[src/rtl/riscv_pkg.sv]
// Shared RISC-V definitions: data width, M-extension funct3/funct7 encodings and
// the mul/div unit's state and operation types.
package riscv_pkg;

  localparam int unsigned XLEN = 32;

  localparam logic [6:0] OPCODE_OP     = 7'b0110011;
  localparam logic [6:0] FUNCT7_MULDIV = 7'b0000001;

  localparam logic [2:0] FUNCT3_MUL    = 3'b000;
  localparam logic [2:0] FUNCT3_MULH   = 3'b001;
  localparam logic [2:0] FUNCT3_MULHSU = 3'b010;
  localparam logic [2:0] FUNCT3_MULHU  = 3'b011;
  localparam logic [2:0] FUNCT3_DIV    = 3'b100;
  localparam logic [2:0] FUNCT3_DIVU   = 3'b101;
  localparam logic [2:0] FUNCT3_REM    = 3'b110;
  localparam logic [2:0] FUNCT3_REMU   = 3'b111;

  typedef enum logic [1:0] {
    IDLE = 2'd0,
    CALC = 2'd1,
    DONE = 2'd2
  } muldiv_state_e;

  typedef enum logic [2:0] {
    OP_MUL    = FUNCT3_MUL,
    OP_MULH   = FUNCT3_MULH,
    OP_MULHSU = FUNCT3_MULHSU,
    OP_MULHU  = FUNCT3_MULHU,
    OP_DIV    = FUNCT3_DIV,
    OP_DIVU   = FUNCT3_DIVU,
    OP_REM    = FUNCT3_REM,
    OP_REMU   = FUNCT3_REMU
  } muldiv_op_e;

endpackage

[src/rtl/riscv_muldiv_unit_if.sv]
// Request/response handshake bundle between the execute stage and the mul/div unit.
interface riscv_muldiv_unit_if #(
  parameter int unsigned XLEN = 32
);
  logic            in_valid;
  logic            in_ready;
  logic [2:0]      funct3;
  logic [XLEN-1:0] op_a;
  logic [XLEN-1:0] op_b;
  logic            out_valid;
  logic            out_ready;
  logic [XLEN-1:0] result;

  modport master (
    output in_valid, funct3, op_a, op_b, out_ready,
    input  in_ready, out_valid, result
  );

  modport slave (
    input  in_valid, funct3, op_a, op_b, out_ready,
    output in_ready, out_valid, result
  );
endinterface

[src/rtl/riscv_div_iter.sv]
// Restoring divider on unsigned magnitudes, one quotient bit per step.
// quot_c/rem_c are the values the registers take on the current step.
module riscv_div_iter #(
  parameter int unsigned XLEN = 32
) (
  input  logic            clk,
  input  logic            rst,
  input  logic            start,
  input  logic            step,
  input  logic [XLEN-1:0] dividend,
  input  logic [XLEN-1:0] divisor,
  output logic [XLEN-1:0] quot_c,
  output logic [XLEN-1:0] rem_c
);

  logic [XLEN-1:0] rem_q;
  logic [XLEN-1:0] quot_q;
  logic [XLEN-1:0] dvsr_q;
  logic [XLEN:0]   shifted;
  logic [XLEN:0]   diff;
  logic            fits;

  // Quotient register doubles as the dividend shift-out register.
  assign shifted = {rem_q, quot_q[XLEN-1]};
  assign diff    = shifted - {1'b0, dvsr_q};
  assign fits    = ~diff[XLEN];
  assign rem_c   = fits ? diff[XLEN-1:0] : shifted[XLEN-1:0];
  assign quot_c  = {quot_q[XLEN-2:0], fits};

  always_ff @(posedge clk or posedge rst) begin
    if (rst) begin
      rem_q  <= '0;
      quot_q <= '0;
      dvsr_q <= '0;
    end else if (start) begin
      rem_q  <= '0;
      quot_q <= dividend;
      dvsr_q <= divisor;
    end else if (step) begin
      rem_q  <= rem_c;
      quot_q <= quot_c;
    end
  end

endmodule

[src/rtl/riscv_muldiv_unit.sv]
// RV32M/RV64M multiply/divide execution unit: iterative shift-add multiply (or
// single-cycle product), restoring divide, one-cycle early-out for div corner cases.
module riscv_muldiv_unit
  import riscv_pkg::*;
#(
  parameter int unsigned XLEN     = riscv_pkg::XLEN,
  parameter bit          FAST_MUL = 1'b0
) (
  input  logic                clk,
  input  logic                rst,
  input  logic                kill,
  riscv_muldiv_unit_if.slave  bus
);

  localparam int unsigned CW = $clog2(XLEN) + 1;
  localparam int unsigned W2 = 2 * XLEN;

  function automatic logic [XLEN-1:0] neg_if(input logic c, input logic [XLEN-1:0] x);
    return c ? XLEN'(~x + 1'b1) : x;
  endfunction

  muldiv_state_e   state;
  muldiv_op_e      op_q;
  logic            in_ready_q;
  logic            out_valid_q;
  logic [XLEN-1:0] result_q;
  logic [CW-1:0]   cnt_q;
  logic            neg_a_q;
  logic            neg_b_q;
  logic [W2-1:0]   acc_q;
  logic [XLEN-1:0] mcand_q;

  muldiv_op_e      op_in;
  logic            is_div_in, a_neg_in, b_neg_in, div_zero_in, ovf_in, early_in, accept;
  logic [XLEN-1:0] mag_a, mag_b, early_res, fast_res;
  logic [W2-1:0]   fast_prod, fast_fix;

  // Request decode, operand magnitudes and early-out detection.
  assign op_in       = muldiv_op_e'(bus.funct3);
  assign is_div_in   = bus.funct3[2];
  assign a_neg_in    = bus.op_a[XLEN-1] &&
                       (op_in == OP_MULH || op_in == OP_MULHSU || op_in == OP_DIV || op_in == OP_REM);
  assign b_neg_in    = bus.op_b[XLEN-1] && (op_in == OP_MULH || op_in == OP_DIV || op_in == OP_REM);
  assign mag_a       = neg_if(a_neg_in, bus.op_a);
  assign mag_b       = neg_if(b_neg_in, bus.op_b);
  assign div_zero_in = is_div_in && (bus.op_b == '0);
  assign ovf_in      = (op_in == OP_DIV || op_in == OP_REM) &&
                       (bus.op_a == {1'b1, {(XLEN-1){1'b0}}}) && (bus.op_b == '1);
  assign early_in    = div_zero_in || ovf_in;
  assign early_res   = div_zero_in ? (bus.funct3[1] ? bus.op_a : '1)
                                   : (bus.funct3[1] ? '0 : bus.op_a);
  assign accept      = bus.in_valid && in_ready_q && !kill;

  assign fast_prod = W2'(mag_a) * W2'(mag_b);
  assign fast_fix  = (a_neg_in ^ b_neg_in) ? W2'(~fast_prod + 1'b1) : fast_prod;
  assign fast_res  = (op_in == OP_MUL) ? fast_fix[XLEN-1:0] : fast_fix[W2-1:XLEN];

  logic [XLEN:0]   mul_sum;
  logic [W2-1:0]   acc_nxt, mul_fix;
  logic [XLEN-1:0] mul_res, div_res, calc_res, quot_c, rem_c;
  logic            last;

  // Shift-add step: add multiplicand into the high half when the multiplier LSB is set.
  assign mul_sum  = {1'b0, acc_q[W2-1:XLEN]} + ({1'b0, mcand_q} & {(XLEN+1){acc_q[0]}});
  assign acc_nxt  = {mul_sum, acc_q[XLEN-1:1]};
  assign mul_fix  = (neg_a_q ^ neg_b_q) ? W2'(~acc_nxt + 1'b1) : acc_nxt;
  assign mul_res  = (op_q == OP_MUL) ? mul_fix[XLEN-1:0] : mul_fix[W2-1:XLEN];
  assign div_res  = op_q[1] ? neg_if(neg_a_q, rem_c) : neg_if(neg_a_q ^ neg_b_q, quot_c);
  assign calc_res = op_q[2] ? div_res : mul_res;
  assign last     = (cnt_q == CW'(XLEN - 1));

  riscv_div_iter #(.XLEN(XLEN)) u_div (
    .clk      (clk),
    .rst      (rst),
    .start    (accept && is_div_in && !early_in),
    .step     (state == CALC && op_q[2]),
    .dividend (mag_a),
    .divisor  (mag_b),
    .quot_c   (quot_c),
    .rem_c    (rem_c)
  );

  always_ff @(posedge clk or posedge rst) begin
    if (rst) begin
      state       <= IDLE;
      op_q        <= OP_MUL;
      in_ready_q  <= 1'b1;
      out_valid_q <= 1'b0;
      result_q    <= '0;
      cnt_q       <= '0;
      neg_a_q     <= 1'b0;
      neg_b_q     <= 1'b0;
      acc_q       <= '0;
      mcand_q     <= '0;
    end else if (kill) begin
      state       <= IDLE;
      in_ready_q  <= 1'b1;
      out_valid_q <= 1'b0;
      result_q    <= '0;
      cnt_q       <= '0;
    end else begin
      case (state)
        IDLE: begin
          if (accept) begin
            op_q       <= op_in;
            neg_a_q    <= a_neg_in;
            neg_b_q    <= b_neg_in;
            cnt_q      <= '0;
            acc_q      <= {XLEN'(0), mag_b};
            mcand_q    <= mag_a;
            in_ready_q <= 1'b0;
            if (early_in) begin
              result_q    <= early_res;
              out_valid_q <= 1'b1;
              state       <= DONE;
            end else if (FAST_MUL && !is_div_in) begin
              result_q    <= fast_res;
              out_valid_q <= 1'b1;
              state       <= DONE;
            end else begin
              state <= CALC;
            end
          end
        end
        CALC: begin
          if (cnt_q != CW'(XLEN)) cnt_q <= cnt_q + CW'(1);
          if (!op_q[2]) acc_q <= acc_nxt;
          if (last) begin
            result_q    <= calc_res;
            out_valid_q <= 1'b1;
            state       <= DONE;
          end
        end
        DONE: begin
          if (bus.out_ready) begin
            out_valid_q <= 1'b0;
            in_ready_q  <= 1'b1;
            state       <= IDLE;
          end
        end
        default: begin
          state      <= IDLE;
          in_ready_q <= 1'b1;
        end
      endcase
    end
  end

  assign bus.in_ready  = in_ready_q;
  assign bus.out_valid = out_valid_q;
  assign bus.result    = result_q;

endmodule

[src/flat_wrapper.sv]
// flat-port wrapper written by rule: the top's interface ports become plain ports
module riscv_muldiv_unit_flat import riscv_pkg::*;
#(
  parameter int unsigned XLEN     = riscv_pkg::XLEN,
  parameter bit          FAST_MUL = 1'b0
)
  (clk, rst, kill, bus_in_valid, bus_funct3, bus_op_a, bus_op_b, bus_out_ready, bus_in_ready, bus_out_valid, bus_result);
  riscv_muldiv_unit_if #(.XLEN(XLEN)) bus_i ();
  input  logic clk;
  input  logic rst;
  input  logic kill;
  input wire logic [$bits(bus_i.in_valid)-1:0] bus_in_valid;
  input wire logic [$bits(bus_i.funct3)-1:0] bus_funct3;
  input wire logic [$bits(bus_i.op_a)-1:0] bus_op_a;
  input wire logic [$bits(bus_i.op_b)-1:0] bus_op_b;
  input wire logic [$bits(bus_i.out_ready)-1:0] bus_out_ready;
  output wire logic [$bits(bus_i.in_ready)-1:0] bus_in_ready;
  output wire logic [$bits(bus_i.out_valid)-1:0] bus_out_valid;
  output wire logic [$bits(bus_i.result)-1:0] bus_result;
  assign bus_i.in_valid = bus_in_valid;
  assign bus_i.funct3 = bus_funct3;
  assign bus_i.op_a = bus_op_a;
  assign bus_i.op_b = bus_op_b;
  assign bus_i.out_ready = bus_out_ready;
  assign bus_in_ready = bus_i.in_ready;
  assign bus_out_valid = bus_i.out_valid;
  assign bus_result = bus_i.result;
  riscv_muldiv_unit #(.XLEN(XLEN), .FAST_MUL(FAST_MUL)) u_core (.clk(clk), .rst(rst), .kill(kill), .bus(bus_i));
endmodule
[config.mk]
export PLATFORM = asap7
export DESIGN_NAME = riscv_muldiv_unit_flat
export DESIGN_NICKNAME = d
export VERILOG_FILES = /design/src/rtl/riscv_pkg.sv /design/src/rtl/riscv_muldiv_unit_if.sv /design/src/rtl/riscv_div_iter.sv /design/src/rtl/riscv_muldiv_unit.sv /design/src/flat_wrapper.sv
export SDC_FILE = /design/constraint.sdc
export NUM_CORES = 1
export LEC_CHECK = 0
export BUFFER_PORTS_ARGS = -buffer_cell BUFx2_ASAP7_75t_R
export CAP_MARGIN = 15
export CORE_ASPECT_RATIO = 0.9
export CORE_UTILIZATION = 57
export CORNER = TC
export CTS_CLUSTER_SIZE = 30
export DETAILED_ROUTE_END_ITERATION = 6
export PLACE_DENSITY = 0.85
export SETUP_SLACK_MARGIN = 15.0
export SLEW_MARGIN = 20
export SYNTH_ARGS = -nofsm -noshare
export SYNTH_HDL_FRONTEND = slang
export SYNTH_SLANG_ARGS = --single-unit
[constraint.sdc]
# times in ps, capacitances in fF
create_clock -name clk -period 2530 [get_ports clk]
set_input_delay 126.5 -clock clk [delete_from_list [all_inputs] [get_ports clk]]
set_output_delay 126.5 -clock clk [all_outputs]
set_load 2 [all_outputs]
-- After elaboration in Yosys (flattened, before gate mapping)
Cells that the tools add are included.
- muxes and demuxes: 44
- eq/ne operators: 18
- bitwise gates (word level): 9
- reduce and logical (&&, ||, !) cells: 33
- $add $sub $neg: 8
- operators by type and width (kind ; number):
    $mux 32 ; 19
    $mux 64 ; 3
    $add 32x1->32 const B ; 4
    $not 32->32 ; 4
    $pmux 64 s2 ; 1
    $add 64x1->64 const B ; 1
    $eq 32x32->1 const B ; 2
    $not 64->64 ; 1
    $pmux 32 s2 ; 1
    $add 32x33->33 ; 1
    $and 32x33->33 ; 1
    $sub 33x32->33 ; 1
    $logic_not 32->1 ; 1
    $mux 6 ; 3
    $pmux 6 s2 ; 1
    $reduce_and 3->1 ; 4
    $logic_and 1x1->1 ; 10
    $mux 2 ; 5
    $ne 3x2->1 const B ; 3
    $mux 1 ; 8
    $reduce_and 4->1 ; 2
    $logic_or 1x1->1 ; 7
    $add 6x1->6 const B ; 1
    $eq 3x3->1 const B ; 2
    20 further kinds ; 26
- register bits: 239

-- Logic depth before layout (Yosys ltp)
Gate-level depths: netlist (run 1).
- depth after elaboration: 10
- gate-level depth with buffers: 22

-- Cells and area by module
A second synthesis (run 1) with hierarchy kept.
- cells, all modules: 2912
- area total of the unflattened synthesis: 368.757 um2
- modules (own cells, without submodules) (module ; area each (um2) ; cells each ; seq. area each (um2) ; times used):
    riscv_muldiv_unit ; 249.158 ; 1994 ; 54.208 ; 1
    riscv_div_iter ; 119.600 ; 918 ; 36.392 ; 1

-- Worst setup path after synthesis (run 1)
No wires, ideal clock.
- kind: reg-to-reg
- start point: register u_core.acc_q[0]
- end point: register u_core.result_q[22] (netlist: u_core.bus.result[22])
- clock period less this slack: 777.7 ps
- arrival: 758.9 ps
- cell stages (with the launch flop): 23
- setup time: 18.7 ps
- data required time: 2511.3 ps
- setup slack: 1752.3 ps
- buffers on the path: 5
- cell sequence: DFFASRHQNx1 BUFx2 BUFx2 BUFx2 BUFx2 BUFx2 NOR2x1 FAx1 NOR2x1 MAJx2 AO21x1 AO221x1 AO21x1 XNOR2x2 AND3x1 AND5x1 AND5x1 NOR2x1 XNOR2x2 AO221x1 OA211x2 AOI211x1 AND2x2
- word-level cells in the longest chain between the ends: 10
- ends and longest elaborated chain (what ; line ; text):
    from (decl) ; riscv_muldiv_unit.sv:30 ; logic [W2-1:0] acc_q;
    from (signal assigned) ; riscv_muldiv_unit.sv:109 ; acc_q <= {XLEN'(0), mag_b};
    from (signal assigned) ; riscv_muldiv_unit.sv:127 ; if (!op_q[2]) acc_q <= acc_nxt;
    $and 32x33->33 (*) ; riscv_muldiv_unit.sv:64 ; assign mul_sum = {1'b0, acc_q[W2-1:XLEN]} + ({1'b0, mcand_q} & {(XLEN+1){acc_q[0]}});
    $add 32x33->33 (*) ; riscv_muldiv_unit.sv:64 ;
    $not 64->64 ; riscv_muldiv_unit.sv:66 ; assign mul_fix = (neg_a_q ^ neg_b_q) ? W2'(~acc_nxt + 1'b1) : acc_nxt;
    $add 64x1->64 ; riscv_muldiv_unit.sv:66 ;
    $mux 64 (*) ; riscv_muldiv_unit.sv:66 ;
    $mux 32 (*) ; riscv_muldiv_unit.sv:67 ; assign mul_res = (op_q == OP_MUL) ? mul_fix[XLEN-1:0] : mul_fix[W2-1:XLEN];
    $mux 32 (*) ; riscv_muldiv_unit.sv:69 ; assign calc_res = op_q[2] ? div_res : mul_res;
    $mux 32 (*) ; riscv_muldiv_unit.sv:128 ; if (last) begin
    $pmux 32 s2 (*) ; riscv_muldiv_unit.sv:102 ; case (state)
    $mux 32 (*) ; riscv_muldiv_unit.sv:95 ; end else if (kill) begin
    to (signal assigned) ; riscv_muldiv_unit.sv:113 ; result_q <= early_res;
    to (signal assigned) ; riscv_muldiv_unit.sv:117 ; result_q <= fast_res;
    to (signal assigned) ; riscv_muldiv_unit.sv:129 ; result_q <= calc_res;
    to (decl) ; riscv_muldiv_unit.sv:26 ; logic [XLEN-1:0] result_q;
Mark *: on every way between the ends. The rest lies on a longest branch, timed or not. The select of a mux whose other input is x is not followed.
A chain may end at the register's enable or synchronous reset.

-- Worst setup path in the final report (run 1)
- start point: register u_core.u_div.dvsr_q[0]
- end point: register u_core.result_q[17] (netlist: u_core.bus.result[17])
- word-level cells in the longest chain between the ends: 10
- elaborated cells between the ends (all ways): 14
- classes of those cells: 3 x add/sub; 8 x mux; 3 x bitwise
- ends and longest elaborated chain (what ; line ; text):
    from (decl) ; riscv_div_iter.sv:18 ; logic [XLEN-1:0] dvsr_q;
    from (signal assigned) ; riscv_div_iter.sv:38 ; dvsr_q <= divisor;
    $sub 33x32->33 (*) ; riscv_div_iter.sv:25 ; assign diff = shifted - {1'b0, dvsr_q};
    $mux 32 or $not 1->1 (tied branches) ; riscv_div_iter.sv:27, riscv_div_iter.sv:26 ;
    $not 32->32 ; riscv_muldiv_unit.sv:19 ; return c ? XLEN'(~x + 1'b1) : x;
    $add 32x1->32 ; riscv_muldiv_unit.sv:19 ;
    $mux 32 ; riscv_muldiv_unit.sv:19 ;
    $mux 32 (*) ; riscv_muldiv_unit.sv:68 ; assign div_res = op_q[1] ? neg_if(neg_a_q, rem_c) : neg_if(neg_a_q ^ neg_b_q, quot_c);
    $mux 32 (*) ; riscv_muldiv_unit.sv:69 ;
    $mux 32 (*) ; riscv_muldiv_unit.sv:128 ;
    $pmux 32 s2 (*) ; riscv_muldiv_unit.sv:102 ;
    $mux 32 (*) ; riscv_muldiv_unit.sv:95 ;
Marks and branches as above.

==> results.cfg, run 1 <==
[detailed_routing]
first_pass_iters = 4
drc_errors = 0
wl_per_cell_um = 2.95
viasPerCell = 9.01
antenna_left = 0
dr_total_vias = 28800
drt-total-wl_um = 9440
initialDrtViolationCount = 957

[timing]
fin_crit_sh_pct = 35.0
clock_skew_ps = 10.2
tightest_slew_ps = 319
finalSetupViolations = 0
slew_viol_final = 0
period_needed_ps = 885
max_freq_mhz = 1130
rsz0062_at_grt = no
max_slew_margin_pct = 0.459
final.setup.tns_ps = 0
timing_hold_violations_final = 0

[place]
postPlaceCellArea_um2 = 365
routabilityCongestion = 0.651
portBuffers = 105
dp_hpwl_um = 7200
placed_cells = 3168

[clock_tree]
insertion_delay_ps = 91
h-tree-depth = 1
cts_root_buf = BUFx8
clock_path_buffers = 3
hold_buffers = 0
cts.sinks = 239
clkTransAtPathRegs_ps = 17
cts_tree = done
post_cts_resized = 0
cts_setup_buffers = 0
numCtsBuffers = 16

[layout]
areaGrowthSynthToFinish_pct = 5.86
antenna_cells = 0
fin_nets = 3049
layout_commonest_cell = AO21x1
layout-drive-gt1-share_pct = 37.7
stdcell_count = 3200
final_core_utilization_pct = 60.7
design_area_um2 = 372
fillers = 3069
final_cell_mix = AO21x1 (281), DFFASRHQNx1 (239), TIEHIx1 (239)

[worst_hold_path]
min_path_type = reg2reg

[global_route]
gr-usage-m3_pct = 30.1
grt_pass1_vias = 24500
grt_max_degree = 108
grt_overflow = 0
m2_usage_pct = 36.2
grt_util_all_layers_pct = 15.2
gr-usage-m4_pct = 5.82
busiest_layer = M2
grt_pass1_wl_um = 13900

[critical_path]
worstSetupPathType = reg2reg
worstSetupStartpointType = flop
crit_path_end_kind = flop
worstPathArrival_ps = 951
crit_fanout = 22
required_ps = 2596
rrSetupSlack_ps = 1645

[floorplan]
ioPinCount = 106
die_area_um2 = 721
dieHeight_um = 25.6
placeableCoreArea_um2 = 614
core.rowCount = 87
die_x_um = 28.2
start_util_pct = 57.3

[synth]
syn_area_um2 = 352
synth_xor_area_share_pct = 14.1
ys_ff_latch = 239
synthFlopType = DFFASRHQNx1
ys_seq_area_share_pct = 25.7
yosys.area_share.simple_pct = 22.8
synth_fa_ha_area_share_pct = 2.35
synth_comb_area_leader = compound AO/OA/AOI/OAI gates
synth_cell_types = 51
synth_compound_area_share_pct = 28.4
ys_async_sr_fraction_pct = 100
synthCells = 2768
post_synth.cell_area_avg_um2 = 0.127
yosys_warnings = 1

[pwr]
finalPower_mw = 1.39
p_sw_mw = 0.630
share_seq_of_total_power_pct = 19.7
swShare_pct = 45.4
pwr-share-comb_pct = 74.1
p_leak_nw = 274
clockPowerShare_pct = 6.2
peakVddDrop_v = 0.00164
powerDensity_nw_per_um2 = 3730
power.internal_mw = 0.759

[outcome]
status = finished, final reports clean

[flow_run]
cap_violations = 0
==> power groups by stage <==
stage,Clock [mW],Sequential [mW],Combinational [mW]
after global placement,0,0.271,0.990
final,0.0864,0.274,1.03
after global routing,0.0892,0.277,1.05
after detailed placement,0,0.273,1.00
after floorplan,0,0.242,0.920
after CTS,0.0862,0.271,1.01
==> cell usage after synthesis, drive strengths merged, types with 62 or more instances <==
library cell | count | share of area (%)
OR3 | 90 | 2.2
BUF | 183 | 3.9
NOR2 | 83 | 2.1
OA21 | 174 | 5.0
AND3 | 134 | 3.3
XOR2 | 70 | 3.2
INV | 212 | 2.6
NAND2 | 196 | 4.9
AOI21 | 62 | 2.1
XNOR2 | 239 | 11
DFFASRHQN | 239 | 26
AO21 | 281 | 7.0
AND2 | 152 | 3.8
OR2 | 79 | 2.0
OA211 | 146 | 4.8
==> cells by family after synthesis <==
family / Yosys count
AO/OA/AOI/OAI: 892
buffers and inverters: 395
XOR/XNOR: 309
other: 1
flip-flops: 239
AND/OR/NAND/NOR: 870
adder cells (fa/ha/maj): 62
==> cell type report <==
class	count	area, µm²	share of cell area (%)
Inverter	212	9.33	2.51
Timing Repair Buffer	134	11.9	3.21
Clock inverter	6	0.452	0.121
Sequential cell	239	90.6	24.3
Tie cell	239	10.5	2.81
Clock buffer	19	5.16	1.39
Tap cell	218	6.36	1.71
Multi-Input combinational cell	2133	238	63.9
==> state kept, by name, indices dropped and copies added, names as in the netlist, 3 cells and up <==
| signal | cells |
|---|---|
| u_core.acc_q | 64 |
| u_core.op_q | 3 |
| u_core.bus.result | 32 |
| u_core.u_div.quot_q | 32 |
| u_core.u_div.rem_q | 32 |
| u_core.mcand_q | 32 |
| u_core.u_div.dvsr_q | 32 |
| u_core.cnt_q | 6 |
==> final timing paths <==
check                                  startpoint               endpoint  cells past startpoint
min in group asynchronous                     rst        u_core.cnt_q[2]                      2
max in group asynchronous                     rst      u_core.mcand_q[1]                      3
min reg2reg                  u_core.bus.result[1]   u_core.bus.result[1]                      1
max                        u_core.u_div.dvsr_q[0]  u_core.bus.result[17]                     17
max reg2reg                u_core.u_div.dvsr_q[0]  u_core.bus.result[17]                     17
min                          u_core.bus.result[1]   u_core.bus.result[1]                      1
==> through the flow <==
| step | setup WS [ps] | hold WS (ps) |
|---|---|---|
| 2_1_floorplan | 1496 | 54.8 |
| 3_3_place_gp | 1686 | 57.5 |
| 3_5_place_dp | 1668 | 57.8 |
| 4_1_cts | 1663 | 57.3 |
| 5_1_grt | 1632 | 59.3 |
| 6_report | 1645 | 56.7 |
==> metal layers <==
layer | wire length, µm | vias to the layer above
M1 | - | 9949
M2 | 2910 | 15600
M3 | 4480 | 3048
M4 | 1830 | 214
M5 | 200 | 26
M6 | 21 | 2
M7 | 7 | -
==> critical path, stage by stage, from the launching register on <==
cell and delay, ps:
DFFASRHQNx1 67, INVx1 26, AND2x2 28, FAx1 26, MAJx2 38, MAJx2 31, AO221x1 42, AND3x1 32
OA21x2 37, OR3x1 92, NAND2x1 135, OA21x2 66, AND4x1 71, AND4x2 54, NOR3x1 16, OA211x2 35
OA33x2 39, OAI22x1 16
(Power assumes the default switching activity.)
==> run 2: changes to the inputs <==
- clock period: 2530 -> 830 ps (I/O delays scaled with it)
==> run 2 against run 1 <==
Net effect:
- cell area grew 0.79%
- critical path type unchanged
- clock skew shrank 1.7 ps
- largest cell class unchanged
- register-to-register slack lost 1600 ps
==> results.cfg, run 2 (same netlist as run 1, synthesis figures left out) <==
[layout]
layout-drive-gt1-share_pct = 38.4
layout_commonest_cell = AO21x1
areaGrowthSynthToFinish_pct = 6.70
antenna_cells = 0
fin_nets = 3084
largest_reg_flops = 64
final_cell_mix = AO21x1 (281), DFFASRHQNx1 (239), TIEHIx1 (239)
final_core_utilization_pct = 61.2
largest-register = u_core.acc_q

[flow_run]
cap_violations = 0

[critical_path]
critPathBufInv = 2
worstSetupPathType = reg2reg
endpoint = u_core.bus.result[22]
crit_path_end_kind = flop
critPathLaunch = u_core.acc_q[0]
worstSetupStartpointType = flop
crit_fanout = 85
slowest_stage = INVx1
rr_endpoint = u_core.bus.result[22]
worst-r2r-cell-count = 15
crit_family = compound AO/OA/AOI/OAI gates
path_cells = BUFx6f -> INVx1 -> AO21x1 -> AO221x1 -> AO21x1 -> XNOR2x2 -> AND3x1 -> AND5x1 -> AND5x1 -> NOR2x1 -> XNOR2x2 -> AO221x1 -> OA211x2 -> AOI211x1 -> AND2x2
required_ps = 897
worst-path-stages = 15
critPathMaxStageDelay_ps = 119
timing.rr.start = u_core.acc_q[0]
worstPathArrival_ps = 865
rrSetupSlack_ps = 32

[clock_tree]
clkTransAtPathRegs_ps = 17
h-tree-depth = 1
clock_path_buffers = 3
cts.sinks = 239
post_cts_resized = 0
cts_root_buf = BUFx8
cts_tree = done
insertion_delay_ps = 89
numCtsBuffers = 16

[floorplan]
placeableCoreArea_um2 = 614
start_util_pct = 57.3
dieHeight_um = 25.6
die_area_um2 = 721
core.rowCount = 87
ioPinCount = 106
die_x_um = 28.2

[detailed_routing]
initialDrtViolationCount = 922
antenna_left = 0
wl_m4_um = 1890
first_pass_iters = 5
drt-total-wl_um = 9580
dr_total_vias = 29100
wl_per_cell_um = 2.96
drc_errors = 0
wl_m2_um = 2870
wl_m3_um = 4580
viasPerCell = 9.00

[global_route]
grt_util_all_layers_pct = 15.4
grt_max_degree = 117
grt_overflow = 0
grt_pass1_vias = 24700
grt_pass1_wl_um = 14100

[timing]
tightest_slew_ps = 295
final.setup.tns_ps = 0
clock_skew_ps = 8.57
finalSetupViolations = 0
rsz0062_at_grt = no
timing_hold_violations_final = 0
max_freq_mhz = 1250
period_needed_ps = 798
max_slew_margin_pct = 7.88
fin_crit_sh_pct = 96.1
slew_viol_final = 0

[pwr]
peakVddDrop_v = 0.00436
p_leak_nw = 277
powerDensity_nw_per_um2 = 11400

[place]
dp_hpwl_um = 7270
portBuffers = 105
routabilityCongestion = 0.695

[outcome]
status = finished, final reports clean

[worst_hold_path]
min_path_type = in2async
==> run 2: how the worst min path moves through the flow <==
| stage | end | cells past startpoint |
|---|---|---|
| 2_1_floorplan | u_core.u_div.quot_q[0] | 1 |
| 3_3_place_gp | u_core.bus.result[1] | 1 |
| 3_5_place_dp | u_core.bus.result[4] | 1 |
| 4_1_cts | u_core.u_div.dvsr_q[31] | 3 |
| 5_1_grt | u_core.u_div.dvsr_q[31] | 3 |
| 6_report | u_core.u_div.dvsr_q[29] | 4 |
==> run 2: what timing repair did <==
item / in CTS / in global routing
setup buffers: 0 / 0
hold buffers: 30 / 0
endpoints found under the hold margin: 85 / 0
==> run 2: tightest hold or removal path, cell delays in order <==
cell   delay, ps
BUFx2         15
BUFx2         17
BUFx2         21
INVx6         30
==> run 2: where the power goes <==
part	internal, mW	switching, mW
registers	0.568	0.269
clock network	0.142	0.134
logic	1.61	1.54
total	2.32	1.95
==> run 2: layer usage <==
| layer | vias to the layer above | part of all wire, % | global-route usage (%) |
|---|---|---|---|
| M4 | 255 | 20 | 6.50 |
| M2 | 15600 | 30 | 35.7 |
| M5 | 20 | 2.1 | 1.82 |
| M7 | - | 0 | 0 |
| M1 | 10000 | - | - |
| M3 | 3188 | 48 | 30.9 |
| M6 | 2 | 0.37 | 0.354 |
==> run 2: cell type report <==
type | count | area (µm²)
Clock inverter | 7 | 0.598
Timing Repair Buffer | 169 | 14.4
Tie cell | 239 | 10.5
Sequential cell | 239 | 90.6
Fill cell | 3004 | 239
Tap cell | 218 | 6.36
Multi-Input combinational cell | 2133 | 238
Inverter | 212 | 9.36
Clock buffer | 19 | 5.42
==> run 2: stage by stage <==
step	power (mW)	std cells	instance area [µm²]	setup WS [ps]	hold slack, ps
2_1_floorplan	3.54	3006	362	52.3	49.4
3_3_place_gp	3.86	3175	366	101	57.3
3_5_place_dp	3.91	3175	366	92.5	58.0
4_1_cts	4.19	3231	374	86.5	2.56
5_1_grt	4.35	3236	375	46.6	5.40
6_report	4.26	3236	375	32.3	4.95
==> run 3: changes to the inputs <==
- CORE_UTILIZATION: 57 -> 55
- PLACE_DENSITY: 0.85 -> 0.82
- REMOVE_ABC_BUFFERS: default -> 1
==> run 3 against run 2 <==
Net effect:
- combinational power about the same
- via count decreased by 0.57%
- utilization decreased by 1.7 points
- global-route usage decreased by 0.82 points
- clock power increased by 5%
- final cell count increased by 0.15%
- sequential power decreased by 1%
- largest cell class unchanged
==> results.cfg, run 3 (same netlist as run 1, synthesis figures left out) <==
[layout]
final_core_utilization_pct = 59.4
fillers = 3209
layout_commonest_cell = AO21x1
largest-register = u_core.acc_q
antenna_cells = 0
stdcell_count = 3241
largest_reg_flops = 64
layout-drive-gt1-share_pct = 38.4
areaGrowthSynthToFinish_pct = 6.82
final_cell_mix = AO21x1 (281), DFFASRHQNx1 (239), TIEHIx1 (239)
fin_nets = 3087

[timing]
final.setup.tns_ps = 0
tightest_slew_ps = 279
timing_hold_violations_final = 0
clock_skew_ps = 8.66
slew_viol_final = 0
finalSetupViolations = 0
max_slew_margin_pct = 12.7
rsz0062_at_grt = no
period_needed_ps = 766
fin_crit_sh_pct = 92.3
max_freq_mhz = 1300
fin_ws_ps = 63.5

[global_route]
grt_max_degree = 99
m2_usage_pct = 34.5
gr-usage-m4_pct = 4.67
busiest_layer = M2
grt_pass1_wl_um = 14000
grt_util_all_layers_pct = 14.6
grt_pass1_vias = 24700
gr-usage-m3_pct = 29.4
grt_overflow = 0

[place]
portBuffers = 105
pre_cts_ws_ps = 89.3
placed_cells = 3182
dp_hpwl_um = 7120
routabilityCongestion = 0.654

[clock_tree]
cts_setup_buffers = 0
clkTransAtPathRegs_ps = 17
cts.sinks = 239
insertion_delay_ps = 90
cts_tree = done
cts_root_buf = BUFx8
h-tree-depth = 1
numCtsBuffers = 17
clock_path_buffers = 3

[critical_path]
crit_fanout = 11
required_ps = 893
worstPathArrival_ps = 829
timing.rr.start = u_core.u_div.dvsr_q[0]
worstSetupStartpointType = flop
worstSetupPathType = reg2reg
critPathLaunch = u_core.u_div.dvsr_q[0]
crit_path_end_kind = flop

[flow_run]
cap_violations = 0

[floorplan]
start_util_pct = 55.6
die_area_um2 = 745
core.rowCount = 88
die_x_um = 28.7
placeableCoreArea_um2 = 633
dieHeight_um = 26.0
ioPinCount = 106

[pwr]
swShare_pct = 45.0
p_leak_nw = 278
peakVddDrop_v = 0.00382
pwr-share-comb_pct = 73.6
p_sw_mw = 1.91
finalPower_mw = 4.24
share_seq_of_total_power_pct = 19.5
powerDensity_nw_per_um2 = 11300
power.internal_mw = 2.33
clockPowerShare_pct = 6.9

[detailed_routing]
antenna_left = 0
viasPerCell = 8.93
drc_errors = 0
dr_total_vias = 29000
wl_per_cell_um = 2.90
drt-total-wl_um = 9410
initialDrtViolationCount = 1001
first_pass_iters = 5

[worst_hold_path]
min_from = bus_op_b[6]
min_path_type = in2reg

[outcome]
status = finished, final reports clean
[run 3: cell count changes in the layout (fill, tap and decap cells not counted), sizes merged]
cell     before  now
BUF         188  194
INV         219  214
CKINVDC       0    1
[run 3: repair_timing]
action,in CTS,in global routing
hold endpoints to repair,88,1
hold buffers,28,1
endpoints found under the setup margin,0,0
gates resized for setup,0,0
[run 3: critical path, cell delays in order, from the launching register on]
cell and delay, ps:
DFFASRHQNx1 65, INVx1 22, AND2x2 27, FAx1 32, MAJx2 34, MAJx2 27, AO221x1 38, AND3x1 42
OAI21x1 34, AO21x1 56, NAND2x1 70, OA21x2 55, AND4x1 71, AND4x2 55, NOR3x1 17, OA211x2 35
OA33x2 39, OAI22x1 17
[run 3: routing by layer]
layer | up-vias | share of wire [%] | wire length, µm
M4 | 250 | 17 | 1610
M6 | 0 | 0.074 | 7
M5 | 6 | 2.4 | 225
M7 | - | 0 | 0
M2 | 15800 | 32 | 3000
M3 | 2916 | 48 | 4560
M1 | 10000 | - | -
[run 3: worst paths after layout]
kind,endpoint,slack (ps),depth (start not counted)
setup / recovery,u_core.bus.result[17],64,17
hold / removal,u_core.u_div.dvsr_q[6],4,3
setup reg to reg,u_core.bus.result[17],64,17
hold reg to reg,u_core.bus.result[1],57,1
max in group asynchronous,u_core.acc_q[11],622,5
min in group asynchronous,u_core.mcand_q[5],16,4
[run 3: area by class of cell]
type                       count  area, µm²  share of cell area [%]
clock inverter                 3      0.496                   0.132
clock buffer                  23       6.18                    1.64
tap                          221       6.44                    1.71
sequential                   239       90.6                    24.1
timing repair buffer         171       14.2                    3.77
tie                          239       10.5                    2.78
multi-input combinational   2133        238                    63.4
inverter                     212       9.33                    2.48
[run 3: metrics by stage]
| step | cell area, µm² | hold slack (ps) |
|---|---|---|
| floorplan | 349 | 36.1 |
| global placement | 366 | 57.0 |
| detailed placement | 366 | 56.9 |
| CTS | 375 | 0.792 |
| global route | 376 | 1.08 |
| finish | 376 | 4.45 |
[run 3: power by group through the flow]
stage	combinational (mW)	clock (mW)	sequential, mW
after floorplan	2.66	0	0.824
after global placement	3.02	0	0.823
after detailed placement	3.06	0	0.828
after CTS	3.07	0.291	0.822
after global routing	3.21	0.302	0.839
final	3.12	0.291	0.828
